===== src/rtl/ps2_pkg.sv =====
// PS/2 scan decoder shared definitions: frame fields, Set 2 codes,
// decoder states and the 11-bit key event record.
package ps2_pkg;

  localparam int FR_W     = 11;
  localparam int FR_START = 0;
  localparam int FR_D_LSB = 1;
  localparam int FR_D_MSB = 8;
  localparam int FR_PAR   = 9;
  localparam int FR_STOP  = 10;

  localparam logic [7:0] SC_E0     = 8'hE0;
  localparam logic [7:0] SC_F0     = 8'hF0;
  localparam logic [7:0] SC_E1     = 8'hE1;
  localparam logic [7:0] SC_LSHIFT = 8'h12;
  localparam logic [7:0] SC_PAUSE  = 8'h77;

  localparam logic [7:0] RSP_BAT  = 8'hAA;
  localparam logic [7:0] RSP_ACK  = 8'hFA;
  localparam logic [7:0] RSP_ECHO = 8'hEE;
  localparam logic [7:0] RSP_RSND = 8'hFE;
  localparam logic [7:0] RSP_ERR0 = 8'h00;
  localparam logic [7:0] RSP_ERR1 = 8'hFF;

  // bytes that follow E1 in the Pause sequence
  localparam logic [2:0] PAUSE_LEN = 3'd7;

  typedef enum logic [2:0] {
    IDLE,
    GOT_E0,
    GOT_F0,
    GOT_E0F0,
    PAUSE
  } state_t;

  typedef struct packed {
    logic [7:0] code;
    logic       ext;
    logic       brk;
    logic       pause;
  } ps2_ev_t;

  localparam int EV_W = $bits(ps2_ev_t);

  function automatic logic frame_ok(
    input logic [FR_W-1:0] f
  );
    return !f[FR_START] && f[FR_STOP] &&
           (^f[FR_PAR:FR_D_LSB]);
  endfunction

  function automatic logic is_rsp(
    input logic [7:0] b
  );
    return b inside {RSP_BAT, RSP_ACK,
                     RSP_ECHO, RSP_RSND,
                     RSP_ERR0, RSP_ERR1};
  endfunction

  function automatic ps2_ev_t mk_ev(
    input logic [7:0] code,
    input logic       ext,
    input logic       brk,
    input logic       pause
  );
    ps2_ev_t e;
    e.code  = code;
    e.ext   = ext;
    e.brk   = brk;
    e.pause = pause;
    return e;
  endfunction

endpackage


===== src/rtl/ps2_scan_decoder_if.sv =====
// Key event valid/ready bus: master = decoder, slave = consumer.
// ev_valid/ev_code/ev_ext/ev_break/ev_pause forward, ev_ready back.
interface ps2_scan_decoder_if;
  import ps2_pkg::*;

  logic       ev_valid;
  logic       ev_ready;
  logic [7:0] ev_code;
  logic       ev_ext;
  logic       ev_break;
  logic       ev_pause;

  modport master (
    output ev_valid, ev_code, ev_ext,
    output ev_break, ev_pause,
    input  ev_ready
  );

  modport slave (
    input  ev_valid, ev_code, ev_ext,
    input  ev_break, ev_pause,
    output ev_ready
  );

endinterface


===== src/rtl/ps2_event_fifo.sv =====
// Show-ahead synchronous FIFO. Ports: i_push/i_data write,
// i_pop read, o_data head (0 when empty), o_full, o_empty.
module ps2_event_fifo #(
  parameter int W     = 11,
  parameter int DEPTH = 4
) (
  input  logic         clk,
  input  logic         rst_n,
  input  logic         i_push,
  input  logic [W-1:0] i_data,
  input  logic         i_pop,
  output logic [W-1:0] o_data,
  output logic         o_full,
  output logic         o_empty
);

  localparam int AW = (DEPTH > 1) ? $clog2(DEPTH) : 1;

  logic [W-1:0] r_mem [DEPTH];
  logic [AW-1:0] r_wp;
  logic [AW-1:0] r_rp;
  logic [AW:0]   r_cnt;

  logic w_pop;
  logic w_push;

  assign o_empty = (r_cnt == '0);
  assign o_full  = (r_cnt == (AW+1)'(DEPTH));
  assign w_pop   = i_pop & ~o_empty;
  // a pop frees the slot this cycle, so full+pop still accepts
  assign w_push  = i_push & (~o_full | w_pop);
  assign o_data  = o_empty ? '0 : r_mem[r_rp];

  always_ff @(posedge clk or negedge rst_n) begin
    if (!rst_n) begin
      for (int i = 0; i < DEPTH; i++)
        r_mem[i] <= '0;
      r_wp  <= '0;
      r_rp  <= '0;
      r_cnt <= '0;
    end else begin
      if (w_push) begin
        r_mem[r_wp] <= i_data;
        r_wp        <= r_wp + 1'b1;
      end
      if (w_pop)
        r_rp <= r_rp + 1'b1;
      unique case ({w_push, w_pop})
        2'b10:   r_cnt <= r_cnt + 1'b1;
        2'b01:   r_cnt <= r_cnt - 1'b1;
        default: r_cnt <= r_cnt;
      endcase
    end
  end

endmodule


===== src/rtl/ps2_scan_decoder.sv =====
// PS/2 Set 2 decoder: frame check, prefix FSM, timeout, event FIFO.
// In: frame_valid/frame. Out: ev bus, err_cnt, sticky overflow.
module ps2_scan_decoder
  import ps2_pkg::*;
#(
  parameter int FIFO_DEPTH     = 4,
  parameter int TIMEOUT_CYCLES = 1000000
) (
  input  logic             clk,
  input  logic             rst_n,
  input  logic             frame_valid,
  input  logic [FR_W-1:0]  frame,
  ps2_scan_decoder_if.master ev,
  output logic [7:0]       err_cnt,
  output logic             overflow
);

  localparam int CW = (TIMEOUT_CYCLES > 2) ?
                      $clog2(TIMEOUT_CYCLES) : 1;
  localparam logic [CW-1:0] TO_LAST =
    CW'(TIMEOUT_CYCLES - 1);

  state_t        r_state;
  state_t        w_state_nxt;
  logic [2:0]    r_rem;
  logic [2:0]    w_rem_nxt;
  logic [CW-1:0] r_cnt;
  logic [CW-1:0] w_cnt_nxt;
  logic [7:0]    r_err;
  logic          r_ovf;
  logic          r_push;
  ps2_ev_t       r_ev;

  logic          w_good;
  logic [7:0]    w_byte;
  logic          w_push;
  ps2_ev_t       w_ev;
  logic          w_err;
  logic          w_full;
  logic          w_empty;
  ps2_ev_t       w_head;

  assign w_good = frame_ok(frame);
  assign w_byte = frame[FR_D_MSB:FR_D_LSB];

  always_comb begin
    w_state_nxt = r_state;
    w_rem_nxt   = r_rem;
    w_cnt_nxt   = r_cnt;
    w_push      = 1'b0;
    w_ev        = '0;
    w_err       = 1'b0;
    if (frame_valid) begin
      w_cnt_nxt = '0;
      if (!w_good) begin
        w_err       = 1'b1;
        w_state_nxt = IDLE;
      end else begin
        unique case (r_state)
          IDLE: begin
            unique case (1'b1)
              (w_byte == SC_E0): w_state_nxt = GOT_E0;
              (w_byte == SC_F0): w_state_nxt = GOT_F0;
              (w_byte == SC_E1): begin
                w_state_nxt = PAUSE;
                w_rem_nxt   = PAUSE_LEN;
              end
              is_rsp(w_byte): ;
              default: begin
                w_push = 1'b1;
                w_ev   = mk_ev(w_byte, 1'b0, 1'b0, 1'b0);
              end
            endcase
          end
          GOT_E0: begin
            w_state_nxt = IDLE;
            unique case (1'b1)
              (w_byte == SC_F0): w_state_nxt = GOT_E0F0;
              (w_byte == SC_LSHIFT): ;
              (w_byte == SC_E0 || w_byte == SC_E1):
                w_err = 1'b1;
              default: begin
                w_push = 1'b1;
                w_ev   = mk_ev(w_byte, 1'b1, 1'b0, 1'b0);
              end
            endcase
          end
          GOT_F0: begin
            w_state_nxt = IDLE;
            unique case (1'b1)
              (w_byte inside {SC_E0, SC_F0, SC_E1}):
                w_err = 1'b1;
              default: begin
                w_push = 1'b1;
                w_ev   = mk_ev(w_byte, 1'b0, 1'b1, 1'b0);
              end
            endcase
          end
          GOT_E0F0: begin
            w_state_nxt = IDLE;
            unique case (1'b1)
              (w_byte == SC_LSHIFT): ;
              (w_byte inside {SC_E0, SC_F0, SC_E1}):
                w_err = 1'b1;
              default: begin
                w_push = 1'b1;
                w_ev   = mk_ev(w_byte, 1'b1, 1'b1, 1'b0);
              end
            endcase
          end
          PAUSE: begin
            if (r_rem == 3'd1) begin
              w_state_nxt = IDLE;
              w_rem_nxt   = '0;
              w_push      = 1'b1;
              w_ev        = mk_ev(SC_PAUSE, 1'b0, 1'b0, 1'b1);
            end else begin
              w_rem_nxt = r_rem - 3'd1;
            end
          end
          default: w_state_nxt = IDLE;
        endcase
      end
    end else if (r_state != IDLE) begin
      if (r_cnt == TO_LAST) begin
        w_err       = 1'b1;
        w_state_nxt = IDLE;
      end else begin
        w_cnt_nxt = r_cnt + 1'b1;
      end
    end
    if (w_state_nxt == IDLE)
      w_cnt_nxt = '0;
  end

  always_ff @(posedge clk or negedge rst_n) begin
    if (!rst_n) begin
      r_state <= IDLE;
      r_rem   <= '0;
      r_cnt   <= '0;
      r_err   <= '0;
      r_push  <= 1'b0;
      r_ev    <= '0;
      r_ovf   <= 1'b0;
    end else begin
      r_state <= w_state_nxt;
      r_rem   <= w_rem_nxt;
      r_cnt   <= w_cnt_nxt;
      r_push  <= w_push;
      r_ev    <= w_ev;
      if (w_err && r_err != 8'hFF)
        r_err <= r_err + 8'd1;
      // full with no pop: the FIFO drops the staged event
      if (r_push && w_full && !ev.ev_ready)
        r_ovf <= 1'b1;
    end
  end

  ps2_event_fifo #(
    .W     (EV_W),
    .DEPTH (FIFO_DEPTH)
  ) u_fifo (
    .clk     (clk),
    .rst_n   (rst_n),
    .i_push  (r_push),
    .i_data  (r_ev),
    .i_pop   (ev.ev_ready),
    .o_data  (w_head),
    .o_full  (w_full),
    .o_empty (w_empty)
  );

  assign ev.ev_valid = ~w_empty;
  assign ev.ev_code  = w_head.code;
  assign ev.ev_ext   = w_head.ext;
  assign ev.ev_break = w_head.brk;
  assign ev.ev_pause = w_head.pause;
  assign err_cnt     = r_err;
  assign overflow    = r_ovf;

endmodule


===== src/flat_wrapper.sv =====
// flat-port wrapper written by rule: the top's interface ports become plain ports
module ps2_scan_decoder_flat import ps2_pkg::*;
#(
  parameter int FIFO_DEPTH     = 4,
  parameter int TIMEOUT_CYCLES = 1000000
)
  (clk, rst_n, frame_valid, frame, err_cnt, overflow, ev_ev_valid, ev_ev_code, ev_ev_ext, ev_ev_break, ev_ev_pause, ev_ev_ready);
  ps2_scan_decoder_if ev_i ();
  input  logic clk;
  input  logic rst_n;
  input  logic frame_valid;
  input  logic [FR_W-1:0] frame;
  output logic [7:0] err_cnt;
  output logic overflow;
  output wire logic [$bits(ev_i.ev_valid)-1:0] ev_ev_valid;
  output wire logic [$bits(ev_i.ev_code)-1:0] ev_ev_code;
  output wire logic [$bits(ev_i.ev_ext)-1:0] ev_ev_ext;
  output wire logic [$bits(ev_i.ev_break)-1:0] ev_ev_break;
  output wire logic [$bits(ev_i.ev_pause)-1:0] ev_ev_pause;
  input wire logic [$bits(ev_i.ev_ready)-1:0] ev_ev_ready;
  assign ev_ev_valid = ev_i.ev_valid;
  assign ev_ev_code = ev_i.ev_code;
  assign ev_ev_ext = ev_i.ev_ext;
  assign ev_ev_break = ev_i.ev_break;
  assign ev_ev_pause = ev_i.ev_pause;
  assign ev_i.ev_ready = ev_ev_ready;
  ps2_scan_decoder #(.FIFO_DEPTH(FIFO_DEPTH), .TIMEOUT_CYCLES(TIMEOUT_CYCLES)) u_core (.clk(clk), .rst_n(rst_n), .frame_valid(frame_valid), .frame(frame), .ev(ev_i), .err_cnt(err_cnt), .overflow(overflow));
endmodule

===== config.mk =====
export PLATFORM = ihp-sg13g2
export DESIGN_NAME = ps2_scan_decoder_flat
export DESIGN_NICKNAME = d
export VERILOG_FILES = /design/src/rtl/ps2_pkg.sv /design/src/rtl/ps2_scan_decoder_if.sv /design/src/rtl/ps2_event_fifo.sv /design/src/rtl/ps2_scan_decoder.sv /design/src/flat_wrapper.sv
export SDC_FILE = /design/constraint.sdc
export NUM_CORES = 1
export LEC_CHECK = 0
export ABC_CLOCK_PERIOD_IN_PS = 4300
export BUFFER_PORTS_ARGS = -buffer_cell sg13g2_buf_1
export CORE_ASPECT_RATIO = 0.7
export CORE_MARGIN = 20
export CORE_UTILIZATION = 32
export DETAILED_ROUTE_END_ITERATION = 8
export PLACE_DENSITY = 0.5
export SYNTH_ARGS = -nofsm -noshare
export SYNTH_HDL_FRONTEND = slang
export SYNTH_HIERARCHICAL = 1
export SYNTH_SLANG_ARGS = --single-unit
export TNS_END_PERCENT = 30

===== constraint.sdc =====
create_clock -name clk -period 4.3 [get_ports clk]
set_clock_uncertainty 0.1 [all_clocks]
set_input_delay 0 -clock clk [delete_from_list [all_inputs] [get_ports clk]]
set_output_delay 0 -clock clk [all_outputs]
set_load 0.01 [all_outputs]

# Yosys cells after proc, flatten, opt, wreduce, memory -nomap -nowiden
# Cells that the tools add are included.
[word_totals]
regBits = 98
input_bits = 15
output_inout_bits = 21
wordCells = 132
[op_classes]
addsub = 7
n_lt_le_gt_ge = 3
eq_ne = 21
mux = 54
bitwise_logic = 7
n_reduce_logical = 23
[op_table]
columns = ["op", "n"]
rows = [
  ["$mux 11", 13],
  ["$mux 20", 4],
  ["$eq 8x8->1 const B", 8],
  ["$pmux 11 s5", 1],
  ["$bwmux 44", 1],
  ["$bmux 11 s2", 1],
  ["$demux 11 s2", 1],
  ["$mux 3", 7],
  ["$add 20x1->20 const B", 1],
  ["$eq 20x20->1 const B", 1],
  ["$mux 1", 18],
  ["$pmux 3 s3", 2],
  ["$pmux 3 s2", 2],
  ["$mux 10", 1],
  ["$logic_not 3->1", 3],
  ["$reduce_bool 3->1", 3],
  ["$reduce_xor 9->1", 1],
  ["$add 8x1->8 const B", 1],
  ["$eq 8x5->1 const B", 1],
  ["$logic_not 8->1", 1],
  ["$ne 8x8->1 const B", 1],
  ["$eq 3x1->1 const B", 2],
  ["$eq 3x2->1 const B", 2],
  ["$eq 3x3->1 const B", 2],
  ["24 further kinds", 37],
]

# Depth between registers and ports, before layout
# Gate-level depths: netlist of run 1.
[logic_depth]
word_depth = 9
mapped_depth = 7
mapped_depth_nobuf = 6

# Modules after synthesis
# The synthesis of run 1 kept the hierarchy.
[modules_own_cells]
columns = ["mod", "instances", "cells_per_inst", "area_per_inst_um2", "seq_area_each_um2"]
rows = [
  ["ps2_event_fifo", 1, 167, 4456.1, 2498.4],
  ["ps2_scan_decoder", 1, 252, 4408.9, 2302.5],
]

# Worst setup path after synthesis of run 1
# OpenSTA, ideal clock, no wires.
[synth_path]
kind = "register to register"
start = "register u_core.r_cnt[1]"
end = "register u_core.r_cnt[18]"
setup_time_ns = 0.122
arrival_ns = 1.289
required_ns = 4.078
slack_ns = 2.789
stages_incl_launch_ff = 7
n_path_buf = 0
period_less_slack_ns = 1.511
cell_sequence = "dfrbpq_1 > nand4_1 > nor4_1 > and4_2 > nand3_1 > xor2_1 > nor2_1"
[synth_via]
word_cells_on_any_way = 13
classes_between = "add/sub: 1; eq/ne: 2; mux: 7; reduce/logical: 3"
[synth_rtl]
columns = ["element", "line_no", "text"]
rows = [
  ["start: declaration", "ps2_scan_decoder.sv:27", "logic [CW-1:0] r_cnt;"],
  ["start signal: assignment", "ps2_scan_decoder.sv:148", "r_cnt <= w_cnt_nxt;"],
  ["parallel branches: the longest is 5 deep, another holds $add 20x1->20", "n/a", ""],
  ["$mux 20 *", "ps2_scan_decoder.sv:132", "if (w_state_nxt == IDLE)"],
  ["net u_core.w_cnt_nxt[18]", "ps2_scan_decoder.sv:28", "logic [CW-1:0] w_cnt_nxt;"],
]
# Mark *: on every way through the listed nets, which the timed path passes. The select of a mux whose other input is x is not followed.
# A chain may end at the register's enable or synchronous reset.

# Worst setup path after layout of run 1
[layout_path]
start = "register u_core.r_cnt[0]"
end = "register u_core.r_err[5] (netlist: u_core/err_cnt[5])"
[layout_via]
elab_chain_len = 5
[layout_rtl]
columns = ["element", "line_no", "text"]
rows = [
  ["$eq 20x20->1", "ps2_scan_decoder.sv:125", "if (r_cnt == TO_LAST) begin"],
  ["$mux 1", "ps2_scan_decoder.sv:125", ""],
  ["$mux 1", "ps2_scan_decoder.sv:124", "end else if (r_state != IDLE) begin"],
  ["$mux 1", "ps2_scan_decoder.sv:53", "if (frame_valid) begin"],
  ["$logic_and 1x1->1", "ps2_scan_decoder.sv:151", "if (w_err && r_err != 8'hFF)"],
  ["end signal: assignment", "ps2_scan_decoder.sv:152", "r_err <= r_err + 8'd1;"],
  ["end: declaration", "ps2_scan_decoder.sv:29", "logic [7:0] r_err;"],
]
# Every way passes these cells.

==> results of run 1 <==
worst max-delay path, delay by kind of cell, from the launching register on:
kind	cells	cell delay (ns)
simple gates	4	0.80
compound gates	1	0.42
flops	1	0.24
xor+xnor	1	0.13
metrics by stage:
step / hold WS [ns] / util (%) / power (mW) / cells / setup WS (ns)
after floorplan: -0.01346 / - / 1.668 / 419 / 2.789
after global placement: 0.1547 / 33.51 / 1.751 / 465 / 2.539
after detailed placement: 0.1562 / 33.51 / 1.753 / 465 / 2.462
after CTS: 0.03995 / 37.29 / 2.609 / 508 / 2.457
after global routing: 0.06107 / 37.29 / 2.664 / 508 / 2.293
final: 0.05081 / 37.29 / 2.587 / 508 / 2.484
flip-flops by register name, summed over array words and instances (netlist names):
signal / flops
u_core/u_fifo/r_cnt: 3
u_core/r_state: 3
u_core/r_ev: 11
u_core/u_fifo/r_wp: 2
u_core/r_cnt: 20
u_core/r_push: 1
u_core/u_fifo/r_mem: 44
u_core/r_rem: 3
u_core/u_fifo/r_rp: 2
u_core/err_cnt: 8
u_core/overflow: 1
cell families (layout without fill, tap and decap cells):
family / Yosys count / after routing / share of synthesized area (%)
compound gates: 30 / 30 / 3.846
xor+xnor: 42 / 42 / 6.877
buf+inv: 29 / 118 / 3.725
flops: 98 / 98 / 54.16
mux: 56 / 56 / 13.96
simple gates: 164 / 164 / 17.44
per-layer routing:
layer	up-vias	wire, um	track usage (%)	part of all wire [%]
Metal1	1735	-	-	-
Metal2	1505	6842	10.14	47
Metal3	26	7529	8.629	52
Metal4	0	154	0	1.1
Metal5	-	0	0	0
final cells by class:
class / count / area [um2] / share of cell area [%]
flip-flops and latches: 98 / 4801 / 47.62
multi-input cells: 292 / 3734 / 37.03
clock buffers: 17 / 749.3 / 7.432
repair buffers: 74 / 645.9 / 6.406
clock inverters: 14 / 76.20 / 0.7558
inverters: 13 / 76.20 / 0.7558
power groups by stage:
stage	combinational, mW	sequential (mW)	clock [mW]
final	0.338	1.40	0.845
after global routing	0.363	1.41	0.887
after CTS	0.344	1.41	0.859
after detailed placement	0.337	1.42	0
after global placement	0.337	1.41	0
after floorplan	0.272	1.40	0
what timing repair did:
item	CTS	global route
hold buffers	12	0
setup buffers	0	0
gates resized for setup	0	0
hold endpoints to repair	18	0
worst max path at each step:
stage	endpoint	start	depth (start not counted)	slack [ns]
final	u_core/err_cnt[5]	u_core/r_cnt[0]	6	2.48
after global routing	u_core/err_cnt[5]	u_core/r_cnt[16]	6	2.29
after CTS	u_core/err_cnt[5]	u_core/r_cnt[0]	6	2.46
after detailed placement	u_core/err_cnt[5]	u_core/r_cnt[0]	6	2.46
after global placement	u_core/err_cnt[6]	u_core/r_cnt[0]	6	2.54
after floorplan	u_core/r_cnt[18]	u_core/r_cnt[1]	6	2.79
cell usage in the layout (no fill, tap or decap), types with 2 or more instances in the layout:
cell           count
nor3_1            11
nand2_1           21
nor2_1            35
xor2_1            18
nor2b_1           15
and4_1             9
nand3b_1           6
mux4_1            11
nand3_1           10
and3_1             4
a22oi_1            4
mux2_1            44
and2_1            11
a221oi_1           5
o21ai_1            9
buf_16            16
inv_1             26
buf_1             62
xnor2_1           24
nand4_1            9
a21o_1             8
a21oi_1            3
nand2_2            2
dfrbpq_1          98
nor2_2             3
or2_1              4
nor2b_2            2
dlygate4sd3_1     12
nor4_1            10
nand2b_1           7
==> results.py, run 1 <==
metrics = {
    "global_route": {
        "grt_remaining_overflow": 0,
        "grt_usage_pct": 4.655,
        "antenna_found_initial": 0,
        "grt_max_degree": 17,
        "grt_pass1_wl_mm": 22.97,
        "grt_pass1_vias": 3505,
    },
    "timing": {
        "period_needed_ns": 1.816,
        "drv_slew": 0,
        "setup_viol": 0,
        "finalCritPeriodShare_pct": 42.22,
        "finalHoldViolations": 0,
        "tightest_slew_ns": 0.4847,
        "fmax_mhz": 550.8,
        "setup_tns_ns": 0,
        "relSlewSlack_pct": 80.67,
        "rsz0062_at_grt": "no",
        "drv_fanout": 1,
    },
    "critical_path": {
        "cp-start-kind": "flop",
        "worstReg2RegStart": "u_core/r_cnt[0]",
        "required_ns": 4.37,
        "r2r_slack_ns": 2.48,
        "r2r-end": "u_core/err_cnt[5]",
        "path_class": "flop to flop",
        "worst_path_most_repeated_cell": "nand4_1",
        "cp_data_arrival_time_ns": 1.89,
        "r2r_cells": 6,
        "path_max_fanout": 6,
        "cp_cell_sequence": "nand4_1, nor2_2, nand4_1, a221oi_1, nand4_1, xnor2_1",
        "critPathSlowestCell": "a221oi_1",
        "slowest_delay_ns": 0.42,
        "critical_path.endpoint_type": "flop",
    },
    "cts": {
        "cts_root_buffer": "buf_8",
        "htreeDepth": 4,
        "worstSkewPairLatency_ns": 0.29,
        "clk_pin_slew_ns": 0.03,
        "cts_tree": "built",
        "cts_sinks": 98,
        "cts_buffers": 17,
        "clock_tree.buffer_depth": 2,
    },
    "power_and_ir_drop": {
        "ir_worst_vdd_mv": 3.389,
        "clkPwrFrac_pct": 32.7,
        "switching_share_pct": 18.23,
        "power_switching_uw": 471.5,
        "power_density_nw_per_um2": 256.6,
        "pwr-share-comb_pct": 13.1,
        "sequentialPowerShare_pct": 54.3,
        "leakagePower_nw": 1118,
        "intPower_mw": 2.114,
    },
    "worst_hold_path": {
        "worst_hold_path.num_cells": 4,
        "hold_end": "u_core/r_ev[7]",
        "hp-class": "input port to flop",
        "min_from": "frame[10]",
    },
    "logic_synthesis": {
        "synth_area_um2": 8865,
        "seq_area_frac_synth_pct": 54.16,
        "synth_area_leaders": "dfrbpq_1 (54%), mux2_1 (9.0%), mux4_1 (4.7%)",
        "syn_nets": 434,
        "yosys.area.top_type_share_pct": 54.16,
        "synth.avg_cell_area_um2": 21.16,
        "ys_warn_count": 5,
        "ys_types": 39,
        "synth_seq_cells": 98,
        "ys_top_cells_by_count": "dfrbpq_1 (98), mux2_1 (44), nor2_1 (35)",
        "yosysMostFrequentCell": "dfrbpq_1",
        "synthFlopType": "dfrbpq_1",
        "synthCells": 419,
        "yosysTopAreaCell": "dfrbpq_1",
    },
    "route": {
        "wl_per_cell_um": 28.59,
        "drt_iter0_markers": 82,
        "vias_per_cell": 6.429,
        "wl_mm": 14.53,
        "dr_total_vias": 3266,
        "drc": 0,
        "dr.pass1.iters": 6,
        "ant_nets": 0,
    },
    "cells_and_area": {
        "area_growth_pct": 13.73,
        "nets": 511,
        "drive_above_1_share_pct": 6.102,
        "diodes": 0,
        "fin_area_um2": 10080,
        "nFillCells": 1669,
    },
    "die": {
        "die_area_um2": 42830,
        "coreArea_um2": 27040,
        "die_x_um": 238.9,
        "rows": 36,
        "die_h_um": 179.3,
        "tap_cells": 0,
        "ios": 36,
        "start_util_pct": 32.78,
    },
    "placement": {
        "placed_cell_area_um2": 9061,
        "io_buffers": 35,
        "place_congestion": 0.4975,
        "place_hpwl_mm": 10.68,
    },
    "job": {
        "maxCapViolCount": 0,
    },
    "outcome": {
        "status": "complete, but fails checks",
        "violations": "fanout limit",
    },
}
Note: power is estimated with default switching activity, not from simulation.
==> run 2: changes to the inputs <==
--- a/config.mk
+++ b/config.mk
@@ -5,13 +5,13 @@
 export SDC_FILE = /design/constraint.sdc
 export NUM_CORES = 1
 export LEC_CHECK = 0
-export ABC_CLOCK_PERIOD_IN_PS = 4300
+export ABC_CLOCK_PERIOD_IN_PS = 1500
 export BUFFER_PORTS_ARGS = -buffer_cell sg13g2_buf_1
 export CORE_ASPECT_RATIO = 0.7
 export CORE_MARGIN = 20
 export CORE_UTILIZATION = 32
 export DETAILED_ROUTE_END_ITERATION = 8
-export PLACE_DENSITY = 0.5
+export PLACE_DENSITY = 0.51
 export SYNTH_ARGS = -nofsm -noshare
 export SYNTH_HDL_FRONTEND = slang
 export SYNTH_HIERARCHICAL = 1
==> constraint.sdc (replaced) <==
create_clock -name clk -period 1.5 [get_ports clk]
set_clock_uncertainty 0.1 [all_clocks]
set_input_delay 0 -clock clk [delete_from_list [all_inputs] [get_ports clk]]
set_output_delay 0 -clock clk [all_outputs]
set_load 0.01 [all_outputs]
==> results.py, run 2 (synthesis results as in run 1) <==
metrics = {
    "outcome": {
        "status": "complete, but fails checks",
        "violations": "hold timing, fanout limit",
    },
    "timing": {
        "relSlewSlack_pct": 88.89,
        "rsz0062_at_grt": "yes",
        "setup_viol": 0,
        "finalHoldViolations": 1,
        "drv_slew": 0,
        "period_needed_ns": 1.441,
        "layout_setup_ws_ns": 0.05892,
        "fmax_mhz": 693.9,
        "drv_fanout": 1,
        "finalCritPeriodShare_pct": 96.07,
        "hold_slack_ns": -0.0008201,
        "tightest_slew_ns": 0.2785,
    },
    "critical_path": {
        "path_class": "input port to flop",
        "path_max_fanout": 7,
        "required_ns": 1.57,
        "critical_path.endpoint_type": "flop",
        "cp_data_arrival_time_ns": 1.52,
        "cp-start-kind": "input port",
    },
    "route": {
        "vias_per_cell": 6.426,
        "wl_metal4_um": 173,
        "routedLengthmetal2_mm": 7.785,
        "wl_per_cell_um": 28.90,
        "drc": 0,
        "ant_nets": 0,
        "dr.pass1.iters": 4,
        "routed-wl-metal3_mm": 7.705,
        "drt_iter0_markers": 185,
        "dr_total_vias": 3483,
        "wl_mm": 15.66,
    },
    "die": {
        "coreArea_um2": 27040,
        "die_h_um": 179.3,
        "die_area_um2": 42830,
        "rows": 36,
        "die_x_um": 238.9,
        "ios": 36,
        "tap_cells": 0,
        "start_util_pct": 32.78,
    },
    "cells_and_area": {
        "layout_commonest_cell": "dfrbpq_1",
        "nets": 545,
        "regMostFlops": "u_core/u_fifo/r_mem",
        "drive_above_1_share_pct": 10.33,
        "final_cells": 542,
        "final_cell_mix": "dfrbpq_1 (97), buf_1 (81), mux2_1 (44), nor2_1 (35), inv_1 (26)",
        "largest_reg_flops": 44,
        "finish.utilization_pct": 38.65,
        "diodes": 0,
        "area_growth_pct": 17.91,
        "top_regs": "u_core/u_fifo/r_mem x44, u_core/r_cnt x20, u_core/r_ev x11",
        "nFillCells": 1627,
    },
    "cts": {
        "cts_buffers": 17,
        "clk_pin_slew_ns": 0.03,
        "clock_tree.buffer_depth": 2,
        "worstSkewPairLatency_ns": 0.30,
        "htreeDepth": 4,
        "cts_tree": "built",
        "cts_root_buffer": "buf_8",
        "cts_sinks": 98,
    },
    "power_and_ir_drop": {
        "power_density_nw_per_um2": 717.1,
        "leakagePower_nw": 1102,
        "ir_worst_vdd_mv": 14.59,
    },
    "placement": {
        "place_congestion": 0.5056,
        "dpl.cell_count": 498,
        "place_hpwl_mm": 11.70,
        "place_ws_ns": 0.01550,
        "io_buffers": 35,
    },
    "worst_hold_path": {
        "hp-class": "input port to flop",
    },
    "global_route": {
        "grt_pass1_wl_mm": 25.06,
        "antenna_found_initial": 0,
        "grt_max_degree": 17,
        "grt_usage_pct": 5.053,
        "grt_pass1_vias": 3866,
        "grt_remaining_overflow": 0,
    },
    "job": {
        "maxCapViolCount": 0,
    },
}
-- run 2: cell types whose count changed in the layout (fill, tap and decap cells not counted), sizes merged --
cell / change
buf: +35
dlygate4sd3: -1
-- run 2: repair_timing --
| item | in CTS | in global routing |
|---|---|---|
| hold buffers | 11 | 0 |
| gates resized for setup | 2 | 9 |
| setup buffers | 0 | 5 |
| setup endpoints to repair | 2 | 34 |
| endpoints found under the hold margin | 20 | 0 |
| pin swaps | 0 | 10 |
-- run 2: final timing paths --
kind | start | endpoint | slack [ns] | cells past startpoint
max reg2reg | u_core/r_cnt[0] | u_core/err_cnt[3] | 0.08 | 8
min in group asynchronous | rst_n | u_core/u_fifo/r_mem[19] | 0.33 | 3
max | frame[2] | u_core/err_cnt[7] | 0.06 | 8
max in group asynchronous | rst_n | u_core/u_fifo/r_mem[7] | 0.57 | 5
min reg2reg | u_core/overflow | u_core/overflow | 0.18 | 1
min | frame[5] | u_core/r_state[2] | -0.0008 | 5
-- run 2: where the power goes --
part           switching, mW  internal (mW)  total (mW)
Clock                  0.811           1.62        2.44
Sequential             0.164           3.85        4.02
Combinational          0.419          0.625        1.04
Total                   1.39           6.10        7.50
-- run 2: routing by layer --
layer	up-vias	part of all wire (%)	track usage, %
Metal5	-	0	0
Metal4	0	1.1	0
Metal3	39	49	8.984
Metal2	1643	50	11.52
Metal1	1801	-	-
-- run 2: cell type report --
class	count	area [um2]	area share (%)
Clock buffer	17	749.3	7.169
Clock inverter	14	76.20	0.7290
Inverter	13	76.20	0.7290
Multi-Input combinational cell	292	3805	36.40
Sequential cell	98	4803	45.95
Timing Repair Buffer	108	943.5	9.026
-- run 2: stage by stage --
stage               TNS (ns)  cell area, um2  power (mW)
CTS                        0           10370       7.549
global route        -0.07983           10450       7.743
floorplan           -0.01140            8865       4.783
finish                     0           10450       7.496
global placement           0            9353       5.050
detailed placement         0            9353       5.078
-- run 2: critical path, cell delays in order --
cell and delay (ns):
dlygate4sd3_1 0.35, buf_1 0.17, xor2_1 0.19, xor2_1 0.17, buf_1 0.12, xnor2_1 0.14, a221oi_1 0.23, a21o_1 0.16
==> run 3: changes to the inputs <==
--- a/config.mk
+++ b/config.mk
@@ -12,6 +12,7 @@
 export CORE_UTILIZATION = 32
 export DETAILED_ROUTE_END_ITERATION = 8
 export PLACE_DENSITY = 0.51
+export REMOVE_ABC_BUFFERS = 1
 export SYNTH_ARGS = -nofsm -noshare
 export SYNTH_HDL_FRONTEND = slang
 export SYNTH_HIERARCHICAL = 1
==> constraint.sdc (replaced) <==
create_clock -name clk -period 1.5 [get_ports clk]
set_clock_uncertainty 0.1 [all_clocks]
set_input_delay 0 -clock clk [delete_from_list [all_inputs] [get_ports clk]]
set_output_delay 0 -clock clk [all_outputs]
set_load 0.1 [all_outputs]
==> results.py, run 3 (synthesis results as in run 1) <==
metrics = {
    "outcome": {
        "status": "complete, but fails checks",
        "violations": "fanout limit",
    },
    "route": {
        "drc": 0,
        "dr.pass1.iters": 4,
        "wl_mm": 14.79,
        "drt_iter0_markers": 102,
        "routed-wl-metal3_mm": 7.022,
        "wl_per_cell_um": 27.33,
        "vias_per_cell": 6.266,
        "wl_metal4_um": 124,
        "routedLengthmetal2_mm": 7.638,
        "ant_nets": 0,
        "dr_total_vias": 3390,
    },
    "timing": {
        "setup_viol": 0,
        "drv_slew": 0,
        "tightest_slew_ns": 0.4291,
        "layout_setup_ws_ns": 0.06433,
        "rsz0062_at_grt": "yes",
        "relSlewSlack_pct": 82.89,
        "period_needed_ns": 1.436,
        "fmax_mhz": 696.5,
        "setup_tns_ns": 0,
        "finalHoldViolations": 0,
        "finalCritPeriodShare_pct": 95.71,
        "drv_fanout": 1,
    },
    "cts": {
        "worstSkewPairLatency_ns": 0.29,
        "cts_root_buffer": "buf_8",
        "clk_pin_slew_ns": 0.03,
        "cts_sinks": 98,
        "cts_tree": "built",
        "cts_buffers": 17,
        "clock_tree.buffer_depth": 2,
        "htreeDepth": 4,
    },
    "global_route": {
        "grt_pass1_vias": 3714,
        "grt_pass1_wl_mm": 23.70,
        "use_metal2_pct": 10.87,
        "antenna_found_initial": 0,
        "use_metal3_pct": 8.345,
        "grt_remaining_overflow": 0,
        "grt_max_degree": 17,
        "grt_usage_pct": 4.729,
        "grt.busiest_layer": "Metal2",
        "metal4_usage_pct": 0,
    },
    "critical_path": {
        "cp_data_arrival_time_ns": 1.51,
        "cp-start-kind": "input port",
        "worst_path_most_repeated_cell": "buf_1",
        "critPathSlowestCell": "dlygate4sd3_1",
        "path_class": "input port to flop",
        "cp_cell_sequence": "dlygate4sd3_1, buf_1, buf_1, nor2_1, xor2_1, a221oi_1, a22oi_1, buf_1, nor4_1, or2_1",
        "slowest_delay_ns": 0.34,
        "path_max_fanout": 8,
        "required_ns": 1.58,
        "critical_path.endpoint_type": "flop",
    },
    "placement": {
        "io_buffers": 35,
        "place_hpwl_mm": 11.02,
        "dpl.cell_count": 497,
        "placed_cell_area_um2": 9422,
        "place_ws_ns": 0.01493,
        "place_congestion": 0.4884,
    },
    "die": {
        "start_util_pct": 32.78,
        "rows": 36,
        "tap_cells": 0,
        "die_x_um": 238.9,
        "coreArea_um2": 27040,
        "ios": 36,
        "die_area_um2": 42830,
        "die_h_um": 179.3,
    },
    "power_and_ir_drop": {
        "power_density_nw_per_um2": 739.5,
        "ir_worst_vdd_mv": 9.108,
        "leakagePower_nw": 1094,
    },
    "cells_and_area": {
        "area_growth_pct": 18.87,
        "final_cell_mix": "dfrbpq_1 (96), buf_1 (67), mux2_1 (43), nor2_1 (35), inv_1 (26)",
        "finish.utilization_pct": 38.97,
        "diodes": 0,
        "largest_reg_flops": 44,
        "fin_area_um2": 10540,
        "drive_above_1_share_pct": 12.75,
        "top_regs": "u_core/u_fifo/r_mem x44, u_core/r_cnt x20, u_core/r_ev x11",
        "layout_commonest_cell": "dfrbpq_1",
        "nFillCells": 1648,
        "regArea_um2": 4805,
        "multi_input_area_um2": 3794,
        "regMostFlops": "u_core/u_fifo/r_mem",
        "final_cells": 541,
        "nets": 544,
    },
    "job": {
        "maxCapViolCount": 0,
    },
    "worst_hold_path": {
        "hp-class": "input port to flop",
    },
}
==> run 3: stage by stage <==
stage	hold WS, ns	power, mW
after floorplan	-0.01346	5.041
after global placement	0.1641	5.374
after detailed placement	0.1683	5.381
after CTS	0.002038	7.841
after global routing	0.01912	8.046
final	0.02362	7.793
==> run 3: worst paths after layout <==
kind                                       start                      to  slack [ns]  depth (start not counted)
worst max-delay path                    frame[5]          u_core/r_ev[4]        0.06                         10
worst min-delay path                    frame[2]          u_core/r_ev[4]        0.02                          5
worst max register to register  u_core/r_cnt[18]       u_core/err_cnt[6]        0.10                          7
worst min register to register   u_core/overflow         u_core/overflow        0.18                          1
max in group asynchronous                  rst_n          u_core/r_ev[4]        0.56                          5
min in group asynchronous                  rst_n  u_core/u_fifo/r_mem[6]        0.24                          2
==> run 3: report_power, final <==
part	internal, mW	switching, mW	total, mW
combinational	0.635	0.693	1.33
clock	1.62	0.801	2.42
sequential	3.86	0.184	4.04
==> run 3: layout make-up <==
class	instances	area share, %
sequential	98	45.59
multi-input combinational	292	36.00
clock inverter	14	0.7231
inverter	13	0.7231
clock buffer	17	7.111
timing repair buffer	107	9.849
==> run 3: routing by layer <==
layer   up-vias  share of wire (%)
Metal4        0               0.84
Metal5        -                  0
Metal2     1560                 52
Metal3       27                 47
Metal1     1803                  -
==> run 3: worst max-delay path: cells and delay by family <==
kind	cells	cell delay [ns]
buf+inv	4	0.70
simple gates	3	0.33
compound gates	2	0.37
xor+xnor	1	0.11
==> run 3: timing repair <==
item | CTS | global route
hold buffers | 12 | 0
endpoints found under the hold margin | 20 | 0
setup buffers | 0 | 1
setup endpoints to repair | 0 | 42
gates resized for setup | 0 | 14
